<file path="src/rtl/user_input_irq_pkg.sv">
// Shared register map and reset constants for the push-button / switch
// interrupt controller.
package user_input_irq_pkg;

    localparam logic [2:0] REG_LEVEL   = 3'd0;
    localparam logic [2:0] REG_MASK    = 3'd1;
    localparam logic [2:0] REG_PENDING = 3'd2;
    localparam logic [2:0] REG_RISE_EN = 3'd3;
    localparam logic [2:0] REG_FALL_EN = 3'd4;
    localparam logic [2:0] REG_EVCOUNT = 3'd5;

    // Full-width reset images; the top slices off the bits it implements.
    localparam logic [31:0] RISE_EN_RESET = 32'hFFFF_FFFF;
    localparam logic [31:0] FALL_EN_RESET = 32'h0000_0000;

    localparam logic [15:0] EVCOUNT_MAX = 16'hFFFF;

endpackage

</file>
<file path="src/rtl/user_input_irq_ctrl_debouncer.sv">
// One-bit input conditioner: 2-flop synchroniser, stability counter and a
// post-reset settle window during which the output simply follows the input.
module input_debouncer #(
    parameter int DEBOUNCE_CYCLES = 50000
) (
    input  logic clk,
    input  logic reset,
    input  logic raw,
    output logic debounced,
    output logic settled
);

    localparam int CNT_W    = $clog2(DEBOUNCE_CYCLES);
    localparam int SETTLE_W = $clog2(DEBOUNCE_CYCLES + 1);
    localparam logic [CNT_W-1:0]    CNT_LAST   = CNT_W'(DEBOUNCE_CYCLES - 1);
    localparam logic [SETTLE_W-1:0] SETTLE_END = SETTLE_W'(DEBOUNCE_CYCLES);

    logic                meta_reg;
    logic                synced_reg;
    logic                deb_reg;
    logic [CNT_W-1:0]    cnt_reg;
    logic [SETTLE_W-1:0] settle_reg;
    logic                settling;

    assign settling = (settle_reg != SETTLE_END);

    always_ff @(posedge clk) begin
        if (reset) begin
            meta_reg   <= 1'b0;
            synced_reg <= 1'b0;
            deb_reg    <= 1'b0;
            cnt_reg    <= '0;
            settle_reg <= '0;
        end else begin
            meta_reg   <= raw;
            synced_reg <= meta_reg;
            if (settling) begin
                // Accept whatever level is present at power-up without filtering.
                settle_reg <= settle_reg + 1'b1;
                deb_reg    <= synced_reg;
                cnt_reg    <= '0;
            end else if (synced_reg == deb_reg) begin
                cnt_reg <= '0;
            end else if (cnt_reg == CNT_LAST) begin
                deb_reg <= synced_reg;
                cnt_reg <= '0;
            end else begin
                cnt_reg <= cnt_reg + 1'b1;
            end
        end
    end

    assign debounced = deb_reg;
    assign settled   = ~settling;

endmodule

</file>
<file path="src/rtl/user_input_irq_ctrl.sv">
// Avalon-MM interrupt controller for KEY/SW inputs: debounce, programmable
// edge capture into a W1C pending register, masked registered irq.
module user_input_irq_ctrl
    import user_input_irq_pkg::*;
#(
    parameter int N_KEYS          = 4,
    parameter int N_SW            = 5,
    parameter int DEBOUNCE_CYCLES = 50000
) (
    input  logic              clk,
    input  logic              reset,
    input  logic [N_KEYS-1:0] keys,
    input  logic [N_SW-1:0]   switches,
    input  logic [2:0]        avs_address,
    input  logic              avs_read,
    input  logic              avs_write,
    input  logic [31:0]       avs_writedata,
    output logic [31:0]       avs_readdata,
    output logic              irq
);

    localparam int N = N_KEYS + N_SW;

    logic [N-1:0]  in_raw;
    logic [N-1:0]  deb;
    logic [N-1:0]  settled;
    logic [N-1:0]  deb_q_reg;
    logic          capture_en_reg;
    logic [N-1:0]  mask_reg;
    logic [N-1:0]  pending_reg;
    logic [N-1:0]  rise_en_reg;
    logic [N-1:0]  fall_en_reg;
    logic [15:0]   evcount_reg;
    logic          irq_reg;
    logic [31:0]   readdata_reg;
    logic [N-1:0]  rise;
    logic [N-1:0]  fall;
    logic [N-1:0]  event_vec;
    logic [N-1:0]  w1c;
    logic [N-1:0]  wdata;
    logic [31:0]   read_value;
    logic          unused_wdata_bits;

    assign in_raw = {switches, ~keys};

    generate
        for (genvar gi = 0; gi < N; gi++) begin : g_deb
            input_debouncer #(
                .DEBOUNCE_CYCLES(DEBOUNCE_CYCLES)
            ) u_deb (
                .clk      (clk),
                .reset    (reset),
                .raw      (in_raw[gi]),
                .debounced(deb[gi]),
                .settled  (settled[gi])
            );
        end
    endgenerate

    assign wdata             = avs_writedata[N-1:0];
    assign unused_wdata_bits = &{1'b0, avs_writedata[31:N]};

    assign rise      = deb & ~deb_q_reg;
    assign fall      = ~deb & deb_q_reg;
    // Capture is held off one cycle past settle so the last settle copy is not seen as an edge.
    assign event_vec = capture_en_reg ? ((rise & rise_en_reg) | (fall & fall_en_reg)) : '0;
    assign w1c       = (avs_write && avs_address == REG_PENDING) ? wdata : '0;

    always_comb begin
        read_value = '0;
        case (avs_address)
            REG_LEVEL:   read_value[N-1:0] = deb;
            REG_MASK:    read_value[N-1:0] = mask_reg;
            REG_PENDING: read_value[N-1:0] = pending_reg;
            REG_RISE_EN: read_value[N-1:0] = rise_en_reg;
            REG_FALL_EN: read_value[N-1:0] = fall_en_reg;
            REG_EVCOUNT: read_value[15:0]  = evcount_reg;
            default:     read_value        = '0;
        endcase
    end

    always_ff @(posedge clk) begin
        if (reset) begin
            deb_q_reg      <= '0;
            capture_en_reg <= 1'b0;
            mask_reg       <= '0;
            pending_reg    <= '0;
            rise_en_reg    <= RISE_EN_RESET[N-1:0];
            fall_en_reg    <= FALL_EN_RESET[N-1:0];
            evcount_reg    <= '0;
            irq_reg        <= 1'b0;
            readdata_reg   <= '0;
        end else begin
            deb_q_reg      <= deb;
            capture_en_reg <= &settled;
            pending_reg    <= (pending_reg & ~w1c) | event_vec;
            irq_reg        <= |(pending_reg & mask_reg);
            if (avs_read) begin
                readdata_reg <= read_value;
            end
            if (avs_write) begin
                case (avs_address)
                    REG_MASK:    mask_reg    <= wdata;
                    REG_RISE_EN: rise_en_reg <= wdata;
                    REG_FALL_EN: fall_en_reg <= wdata;
                    default:     ;
                endcase
            end
            if (avs_write && avs_address == REG_EVCOUNT) begin
                evcount_reg <= '0;
            end else if (|event_vec && evcount_reg != EVCOUNT_MAX) begin
                evcount_reg <= evcount_reg + 1'b1;
            end
        end
    end

    assign avs_readdata = readdata_reg;
    assign irq          = irq_reg;

endmodule
</file>
<file path="config.mk">
export PLATFORM = asap7
export DESIGN_NAME = user_input_irq_ctrl
export DESIGN_NICKNAME = d
export VERILOG_FILES = /design/src/rtl/user_input_irq_pkg.sv /design/src/rtl/user_input_irq_ctrl_debouncer.sv /design/src/rtl/user_input_irq_ctrl.sv
export SDC_FILE = /design/constraint.sdc
export NUM_CORES = 1
export LEC_CHECK = 0
export BUFFER_PORTS_ARGS = -buffer_cell BUFx2_ASAP7_75t_R
export CORE_MARGIN = 1
export CORE_UTILIZATION = 35
export CORNER = TC
export CTS_BUF_LIST = BUFx16f_ASAP7_75t_R
export CTS_CLUSTER_SIZE = 12
export DETAILED_ROUTE_END_ITERATION = 12
export HOLD_SLACK_MARGIN = 2.0
export RECOVER_POWER = 100
export SLEW_MARGIN = 20
export SYNTH_ARGS = -nofsm -noshare
export SYNTH_HDL_FRONTEND = slang
export SYNTH_SLANG_ARGS = --single-unit
</file>
<file path="constraint.sdc">
# times in ps, capacitances in fF
create_clock -name clk -period 650 [get_ports clk]
set_clock_uncertainty 10 [all_clocks]
set_input_delay 32.5 -clock clk [delete_from_list [all_inputs] [get_ports clk]]
set_output_delay 32.5 -clock clk [all_outputs]
set_load 2 [all_outputs]
</file>
==> results of run 1 <==
-- final cells by class --
class	count	area (sq um)	share of cell area
tap	246	7.173	0.02669
sequential	394	114.9	0.4274
inverter	122	5.336	0.01985
clock inverter	1	0.05832	0.0002170
clock buffer	41	13.15	0.04892
tie	16	0.6998	0.002603
multi-input combinational	1204	120.7	0.4491
timing repair buffer	93	6.780	0.02522
-- worst paths after layout --
check	start	cells after the start	endpoint	slack, ps
max	reset	4	g_deb[6].u_deb.settle_reg[2]$_SDFFE_PP0P_	147
min	keys[2]	5	g_deb[2].u_deb.meta_reg$_SDFF_PP0_	9
max reg2reg	g_deb[3].u_deb.cnt_reg[0]$_SDFF_PP0_	7	g_deb[3].u_deb.cnt_reg[15]$_SDFF_PP0_	240
min reg2reg	g_deb[5].u_deb.meta_reg$_SDFF_PP0_	1	g_deb[5].u_deb.synced_reg$_SDFF_PP0_	34
-- layer usage --
| metal | routed length [microns] | GRT usage | vias to the layer above | part of all wire |
|---|---|---|---|---|
| M1 | - | - | 6260 | - |
| M2 | 1760 | 0.1405 | 8243 | 0.44 |
| M3 | 1922 | 0.1189 | 427 | 0.48 |
| M4 | 209 | 0.01398 | 96 | 0.052 |
| M5 | 106 | 0.01372 | 0 | 0.027 |
| M6 | 0 | 0 | 0 | 0 |
| M7 | 0 | 0 | - | 0 |
-- worst max-delay path, delay by kind of cell --
kind          cells  cell delay [ps]
buf+inv           3              397
simple gates      1               55
-- power groups by stage --
stage | clock [mW] | sequential, mW | combinational, mW
final | 0.700 | 0.747 | 0.0527
after global routing | 0.734 | 0.747 | 0.0558
after CTS | 0.712 | 0.747 | 0.0527
after detailed placement | 0 | 0.765 | 0.0474
after global placement | 0 | 0.764 | 0.0471
after floorplan | 0 | 0.763 | 0.0422
-- layout by cell type (no fill, tap or decap), types with 2 or more instances in the layout --
| cell | netlist | routed |
|---|---|---|
| AOI21x1 | 23 | 23 |
| TIELOx1 | 1 | 16 |
| BUFx2 | 75 | 93 |
| DFFHQNx1 | 394 | 394 |
| OA222x2 | 7 | 7 |
| NOR3x1 | 2 | 2 |
| OR5x1 | 19 | 19 |
| NAND3x1 | 2 | 2 |
| AND5x1 | 13 | 13 |
| AOI221x1 | 2 | 2 |
| NAND2x1 | 197 | 197 |
| XOR2x2 | 63 | 63 |
| OA21x2 | 11 | 11 |
| XNOR2x2 | 13 | 13 |
| OAI22x1 | 7 | 7 |
| NOR2x1 | 60 | 60 |
| AND4x1 | 45 | 45 |
| OA211x2 | 36 | 36 |
| AO21x1 | 41 | 41 |
| OR4x1 | 55 | 55 |
| AND2x2 | 105 | 105 |
| AND3x1 | 220 | 220 |
| OR3x1 | 118 | 118 |
| XNOR2x1 | 6 | 6 |
| AOI211x1 | 2 | 2 |
| INVx1 | 122 | 122 |
| BUFx16f | 0 | 41 |
| AO22x1 | 2 | 2 |
| OAI21x1 | 66 | 66 |
| OR2x2 | 67 | 67 |
| OA22x2 | 18 | 18 |
-- cell families (layout without fill, tap and decap cells) --
group / count (synthesis) / in the layout / share of synthesized area
simple gates: 905 / 905 / 0.3323
flops: 394 / 394 / 0.4660
compound gates: 217 / 217 / 0.1037
buf+inv: 198 / 257 / 0.04418
xor+xnor: 82 / 82 / 0.05370
other cells: 1 / 16 / 0.0001774
-- synthesized netlist by cell type, types with 13 or more instances --
cell type / number
NOR2x1: 60
AND5x1: 13
OR3x1: 118
OR4x1: 55
OR2x2: 67
OA211x2: 36
NAND2x1: 197
XOR2x2: 63
DFFHQNx1: 394
AO21x1: 41
OA22x2: 18
INVx1: 122
OR5x1: 19
XNOR2x2: 13
AND3x1: 220
BUFx2: 75
AND2x2: 105
AND4x1: 45
AOI21x1: 23
OAI21x1: 66
-- timing repair --
item / 4_1_cts / 5_1_grt
gates resized for setup: 0 / 0
endpoints found under the setup margin: 0 / 0
hold endpoints to repair: 52 / 0
hold buffers: 49 / 0
==> results.toml, run 1 <==
[status]
status = "finished with violations"
violations = "max-capacitance violations, max-slew violations"

[setup_path]
worstPathCellList = "BUFx2, INVx1, BUFx2, AND3x1"
end_kind = "flip-flop"
cp.required_ps = 695
critPathMaxStageDelay_ps = 209
cpMostUsedCell = "BUFx2"
cp_max_fo = 75
cp.arrival_ps = 548
path_class = "primary input to flip-flop"
setup.worst_path.start_class = "primary input"
slowest_stage = "INVx1"

[clock_network]
clkTransAtPathRegs_ps = 11
cts_tree = "done"
cts_inserted_buffers = 38
cts_buffer_depth = 3
clock_latency_ps = 76
clock_sinks = 394
htreeDepth = 2
clock-root-buffer = "BUFx16f"
cts_setup_buffers = 0

[power_and_ir_drop]
p_int_mw = 1.193
p_switching_mw = 0.3074
seqPwrFrac = 0.498
p_leak_nw = 243.6
netSwitchingFraction = 0.2049
comb_power_share = 0.035
clkPwrFrac = 0.467
powerDensity_nw_per_um2 = 5582
finalPower_mw = 1.500
peakVddDrop_v = 0.003511

[logic_synthesis]
synth.area.top_cells = "DFFHQNx1 (47%), AND3x1 (7.8%), NAND2x1 (7.0%)"
syn_inst = 1797
ys_types = 35
yosysTopAreaCellShare = 0.4660
synth_seq_cells = 394
avgSynthCellArea_sq_um = 0.1372
yosysTopAreaCell = "DFFHQNx1"
synth_top_flop_cell = "DFFHQNx1"
syn-cell-area_sq_um = 246.5
synthArstFlopShare = 0
ys_seq_area_frac = 0.4660
ys.warnings.count = 1

[floorplanning]
dieArea_sq_um = 814.5
core_area_sq_um = 701.6
start_util = 0.3514
fp-row-count = 98
die-height_microns = 28.54
ioPinCount = 81
chipWidth_microns = 28.54

[timing]
slew-limit-headroom = -0.6902
finalSetupViolations = 0
worst_pin_slew_ps = 540.9
fin_setup_tns_ps = 0
fin_ws_ps = 147.4
period_share = 0.7732
hold_viol_final = 0
timing.fmax_mhz = 1990
rsz0062_at_grt = "no"
min_period_ps = 502.6
final-max-slew-violation-count = 74
whs_ps = 8.939

[placed_design]
portBuffers = 41
placed_area_sq_um = 252.1
dpl.hpwl_microns = 2708
gp_congestion = 0.5315
dpl_worst_slack_ps = 235.6
placed_cells = 2026

[global_routing]
gr-usage-all-layers = 0.05895
grt_overflow = 0
grt_max_degree = 76
grt_pass1_wl_microns = 6658
grt_pass1_vias = 14457

[drt]
dr_total_vias = 15026
drt_wl_total_microns = 3999
drc_errors = 0
avgRoutedWirePerCell_microns = 1.889
viasPerCell = 7.098
drtIter0Drc = 275
drt_first_pass_iters = 4
ant_nets = 0

[layout]
nFillCells = 3179
drive_gt1_frac = 0.2453
finish.utilization = 0.3832
instances_no_fill = 2117
post-route-cell-area_sq_um = 268.8
area_growth_pct = 9.030
antenna_cells = 0
nets = 1917

[job]
maxCapViolations = 1

[min_path]
hold_path_class = "primary input to flip-flop"
No activity file was read; power rests on OpenSTA's default activity.
==> run 2, diff against run 1 <==
--- a/config.mk
+++ b/config.mk
@@ -5,6 +5,7 @@
 export SDC_FILE = /design/constraint.sdc
 export NUM_CORES = 1
 export LEC_CHECK = 0
+export ABC_AREA = 1
 export BUFFER_PORTS_ARGS = -buffer_cell BUFx2_ASAP7_75t_R
 export CORE_MARGIN = 1
 export CORE_UTILIZATION = 35
==> constraint.sdc (replaced) <==
# times in ps, capacitances in fF
create_clock -name clk -period 480 [get_ports clk]
set_clock_uncertainty 10 [all_clocks]
set_input_delay 24 -clock clk [delete_from_list [all_inputs] [get_ports clk]]
set_output_delay 24 -clock clk [all_outputs]
set_load 2 [all_outputs]
==> run 2 against run 1 <==
Largest power group unchanged. The run now ends clean. Clock power grew 33%. Critical path depth grew 3. Largest cell class unchanged. Cell count grew 23%.
==> results.toml, run 2 <==
[logic_synthesis]
synth_fa_ha_area_frac = 0
post-synth-top-count-cell = "DFFHQNx1"
avgSynthCellArea_sq_um = 0.1247
synthSimpleGateAreaFrac = 0.3755
ys.warnings.count = 1
yosysTopAreaCellShare = 0.4089
synth.area.top_cells = "DFFHQNx1 (41%), NAND2x1 (8.7%), NOR2x1 (8.3%)"
ys_seq_area_frac = 0.4089
syn_inst = 2253
synthArstFlopShare = 0
synth_seq_cells = 394
synth_compound_area_frac = 0.1213
yosysTopAreaCell = "DFFHQNx1"
synth_comb_area_leader = "simple AND/OR/NAND/NOR gates"
syn-cell-area_sq_um = 281.0
synthTopCellsByCount = "DFFHQNx1 (394), INVx1 (333), NAND2x1 (279)"
synth_xor_area_frac = 0.02055
ys_types = 32
synth_top_flop_cell = "DFFHQNx1"

[setup_path]
crit_family = "simple AND/OR/NAND/NOR gates"
slowest_stage = "INVx1"
cp_max_fo = 11
cp.required_ps = 533
endpoint = "evcount_reg[13]$_SDFFE_PP0P_"
crit_start = "capture_en_reg$_SDFF_PP0_"
reg2reg_to = "evcount_reg[13]$_SDFFE_PP0P_"
r2r_cells = 7
path_buf_inv = 1
r2r_start = "capture_en_reg$_SDFF_PP0_"
rrSetupSlack_ps = 104
end_kind = "flip-flop"
cp.arrival_ps = 429
worstPathCellList = "INVx1, OAI21x1, NAND3x1, NOR2x1, NOR2x1, NOR2x1, NOR2x1"
path_class = "flip-flop to flip-flop"
cpMostUsedCell = "NOR2x1"
setup.worst_path.start_class = "flip-flop"
critPathMaxStageDelay_ps = 76
cp.depth = 7

[layout]
nFillCells = 3758
drive_gt1_frac = 0.1593
antenna_cells = 0
layout_common_cells = "DFFHQNx1 (394), INVx1 (335), NAND2x1 (280)"
layout.cells.most_common = "DFFHQNx1"
nets = 2389
area_growth_pct = 8.250

[clock_network]
cts_inserted_buffers = 38
clock_latency_ps = 77
cts_buffer_depth = 3
ctsHoldBuffers = 62
cts_tree = "done"
clock-root-buffer = "BUFx16f"
cts_resized = 0
clock_sinks = 394
cts_setup_buffers = 0
htreeDepth = 2
clkTransAtPathRegs_ps = 12

[timing]
slew-limit-headroom = 0.1590
final-max-slew-violation-count = 0
finalSetupViolations = 0
period_share = 0.7832
fin_ws_ps = 104.1
hold_viol_final = 0
rsz0062_at_grt = "no"
min_period_ps = 375.9
timing.fmax_mhz = 2660
worst_pin_slew_ps = 269.1
fin_setup_tns_ps = 0

[min_path]
hold_path_class = "primary input to flip-flop"
hp-start = "switches[3]"

[drt]
drt_first_pass_iters = 3
drt_wl_total_microns = 4736
viasPerCell = 6.760
avgRoutedWirePerCell_microns = 1.819
dr_total_vias = 17596
drc_errors = 0
ant_nets = 0
drtIter0Drc = 312

[power_and_ir_drop]
seqPwrFrac = 0.499
netSwitchingFraction = 0.2137
clkPwrFrac = 0.459
p_leak_nw = 258.0
powerDensity_nw_per_um2 = 6646
comb_power_share = 0.042
p_int_mw = 1.589
p_switching_mw = 0.4320
peakVddDrop_v = 0.003510

[floorplanning]
core_area_sq_um = 794.6
fp-row-count = 104
ioPinCount = 81
start_util = 0.3536
dieArea_sq_um = 920.2
chipWidth_microns = 30.33
die-height_microns = 30.33

[placed_design]
dpl_worst_slack_ps = 119.8
dpl.hpwl_microns = 3358
gp_congestion = 0.5422
portBuffers = 41

[global_routing]
grt_max_degree = 59
grt_overflow = 0
grt_pass1_vias = 16909
gr-usage-all-layers = 0.06155
grt_pass1_wl_microns = 7797

[status]
status = "completed"

[job]
maxCapViolations = 0
## run 2: cell types whose count changed in the layout (fill, tap and decap cells not counted), moves of 24 or more
cell | previous run | this run
NOR2x1 | 60 | 268
AOI21x1 | 23 | 78
OR2x2 | 67 | 15
NAND2x1 | 197 | 280
OA21x2 | 11 | 41
OR3x1 | 118 | 56
INVx1 | 122 | 335
NOR3x1 | 2 | 46
AO21x1 | 41 | 65
NAND3x1 | 2 | 47
XOR2x2 | 63 | 25
## run 2: stage by stage
stage | util | power (mW) | hold slack (ps) | std cells | cell area (sq um)
2_1_floorplan | - | 1.096 | 11.41 | 2268 | 281.6
3_3_place_gp | 0.3615 | 1.108 | 31.37 | 2500 | 287.3
3_5_place_dp | 0.3615 | 1.108 | 31.05 | 2500 | 287.3
4_1_cts | 0.3832 | 2.037 | 2.830 | 2603 | 304.5
5_1_grt | 0.3828 | 2.071 | 6.264 | 2603 | 304.2
6_report | 0.3828 | 2.022 | 9.703 | 2603 | 304.2
## run 2: worst reg2reg max path: cells and delay by family (launching register included)
family	cells	stage delay, ps
AO/OA/AOI/OAI	1	43
buffers and inverters	1	77
flip-flops	1	74
AND/OR/NAND/NOR	5	160
## run 2: area by class of cell
class	instances	area, sq um	area share
tap	261	7.611	0.02502
clock inverter	2	0.2041	0.0006711
sequential	394	114.9	0.3777
inverter	337	14.80	0.04865
tie	16	0.6998	0.002301
multi-input combinational	1441	145.2	0.4772
timing repair buffer	113	8.296	0.02727
clock buffer	39	12.51	0.04113
## run 2: routing by layer
layer	track usage	up-vias	wire length (microns)
M3	0.1262	501	2321
M1	-	7401	-
M4	0.01328	108	242
M5	0.01295	0	119
M6	0	0	0
M7	0	-	0
M2	0.1462	9586	2052
## run 2: cell families after synthesis
kind of cell,Yosys count
AOI/OAI and AO/OA,302
xor gates and xnor gates,36
buffers and inverters,417
DFF,394
other,1
and+or+nand+nor,1103
## run 2: worst min path at each step
stage / to / slack (ps) / cells past startpoint
3_3_place_gp: g_deb[2].u_deb.meta_reg$_SDFF_PP0_ / 31 / 2
2_1_floorplan: g_deb[0].u_deb.meta_reg$_SDFF_PP0_ / 11 / 1
5_1_grt: g_deb[7].u_deb.meta_reg$_SDFF_PP0_ / 6 / 5
6_report: g_deb[7].u_deb.meta_reg$_SDFF_PP0_ / 10 / 5
4_1_cts: avs_readdata[8]$_SDFFE_PP0P_ / 3 / 4
3_5_place_dp: g_deb[3].u_deb.meta_reg$_SDFF_PP0_ / 31 / 2
## run 2: power by group through the flow
stage	Combinational (mW)	Sequential [mW]	Clock [mW]
after CTS	0.0847	1.01	0.943
after global placement	0.0752	1.03	0
after detailed placement	0.0760	1.03	0
final	0.0840	1.01	0.929
after global routing	0.0890	1.01	0.974
after floorplan	0.0661	1.03	0
==> run 3, diff against run 2 <==
==> constraint.sdc (replaced) <==
# times in ps, capacitances in fF
create_clock -name clk -period 378 [get_ports clk]
set_clock_uncertainty 10 [all_clocks]
set_input_delay 18.9 -clock clk [delete_from_list [all_inputs] [get_ports clk]]
set_output_delay 18.9 -clock clk [all_outputs]
set_load 2 [all_outputs]
==> run 3 against run 2 <==
Clock power is 30% higher. Flip-flop and latch count unchanged. Die area stayed put. Via count about the same. Critical endpoint is now evcount_reg[2]$_SDFFE_PP0P_. Routed wire length up 0.34%. Final area rose by 0.90%.
==> results.toml, run 3 (synthesis gave the netlist of run 2 again) <==
[timing]
fin_setup_tns_ps = 0
final-max-slew-violation-count = 0
hold_viol_final = 0
worst_pin_slew_ps = 195.6
fin_ws_ps = 35.30
period_share = 0.9066
slew-limit-headroom = 0.3887
whs_ps = 5.762
timing.fmax_mhz = 2918
min_period_ps = 342.7
finalSetupViolations = 0
rsz0062_at_grt = "no"

[drt]
wl_m3_microns = 2364
wl_m2_microns = 2057
drtIter0Drc = 260
viasPerCell = 6.691
m4WireLength_microns = 227
drt_first_pass_iters = 4
avgRoutedWirePerCell_microns = 1.805
ant_nets = 0
drt_wl_total_microns = 4752
dr_total_vias = 17612
drc_errors = 0

[placed_design]
placed_cells = 2519
portBuffers = 41
dpl_worst_slack_ps = 40.66
dpl.hpwl_microns = 3386
gp_congestion = 0.5472

[floorplanning]
start_util = 0.3536
chipWidth_microns = 30.33
fp-row-count = 104
core_area_sq_um = 794.6
dieArea_sq_um = 920.2
die-height_microns = 30.33
ioPinCount = 81

[layout]
nets = 2417
antenna_cells = 0
layout.cells.most_common = "DFFHQNx1"
area_growth_pct = 9.220
instances_no_fill = 2632
drive_gt1_frac = 0.1695
layout_common_cells = "DFFHQNx1 (394), INVx1 (334), NAND2x1 (281)"
nFillCells = 3698

[setup_path]
end_kind = "flip-flop"
cp.arrival_ps = 396
cp.required_ps = 431
path_class = "flip-flop to flip-flop"
setup.worst_path.start_class = "flip-flop"
cp_max_fo = 7

[power_and_ir_drop]
p_leak_nw = 262.8
finalPower_mw = 2.604
powerDensity_nw_per_um2 = 8485
peakVddDrop_v = 0.003913

[clock_network]
cts_buffer_depth = 3
cts_inserted_buffers = 38
ctsHoldBuffers = 71
clock-root-buffer = "BUFx16f"
cts_resized = 0
htreeDepth = 2
clock_sinks = 394
clock_latency_ps = 78
clkTransAtPathRegs_ps = 12
cts_tree = "done"
cts_setup_buffers = 0

[global_routing]
grt_pass1_vias = 17103
grt_max_degree = 79
grt_pass1_wl_microns = 7856
gr-usage-all-layers = 0.06203
grt_overflow = 0

[status]
status = "completed"

[min_path]
hold_path_class = "primary input to flip-flop"

[job]
maxCapViolations = 0
==> run 3: changes by cell type in the layout (fill, tap and decap cells not counted), sizes merged <==
cell / previous run / this run
BUF: 152 / 182
INV: 339 / 338
==> run 3: power breakdown <==
group          internal, mW  switching [mW]  total [mW]
Clock                 0.741           0.473        1.21
Sequential             1.27          0.0146        1.28
Combinational        0.0465          0.0629       0.110
Total                  2.05           0.551        2.60
==> run 3: worst paths after layout <==
kind	from	to	slack, ps	depth (start not counted)
worst min-delay path	avs_writedata[0]	fall_en_reg[0]$_SDFFE_PP0P_	6	4
worst max register to register	evcount_reg[0]$_SDFFE_PP0P_	evcount_reg[2]$_SDFFE_PP0P_	35	8
worst min register to register	g_deb[5].u_deb.meta_reg$_SDFF_PP0_	g_deb[5].u_deb.synced_reg$_SDFF_PP0_	38	1
worst max-delay path	evcount_reg[0]$_SDFFE_PP0P_	evcount_reg[2]$_SDFFE_PP0P_	35	8
==> run 3: cell type report <==
type	count	area [sq um]	share of cell area
multi-input cells	1441	145.1	0.4728
flip-flops and latches	394	114.9	0.3744
inverters	337	14.81	0.04827
clock buffers	41	13.15	0.04285
repair buffers	141	10.57	0.03444
well taps	261	7.611	0.02480
tie cells	16	0.6998	0.002280
clock inverters	1	0.05832	0.0001900
==> run 3: stage by stage <==
stage            util  instance area [sq um]
2_1_floorplan       -                  281.6
3_3_place_gp   0.3638                  289.0
3_5_place_dp   0.3638                  289.0
4_1_cts        0.3869                  307.4
5_1_grt        0.3862                  306.9
6_report       0.3862                  306.9
==> run 3: worst max-delay path, cell delays in order (launching register included) <==
cell      delay [ps]
DFFHQNx1          72
NOR2x2            26
NAND2x1           43
NOR3x2            36
NAND3x2           35
NOR2x2            18
AOI21x1           44
NOR2x1            30
NOR2x2            13
==> run 3: metal layers <==
layer,global-route usage,part of all wire,vias to the layer above
M1,-,-,7457
M2,0.1450,0.43,9630
M3,0.1305,0.50,436
M4,0.01274,0.048,89
M5,0.01191,0.022,0
M6,0,0,0
M7,0,0,-
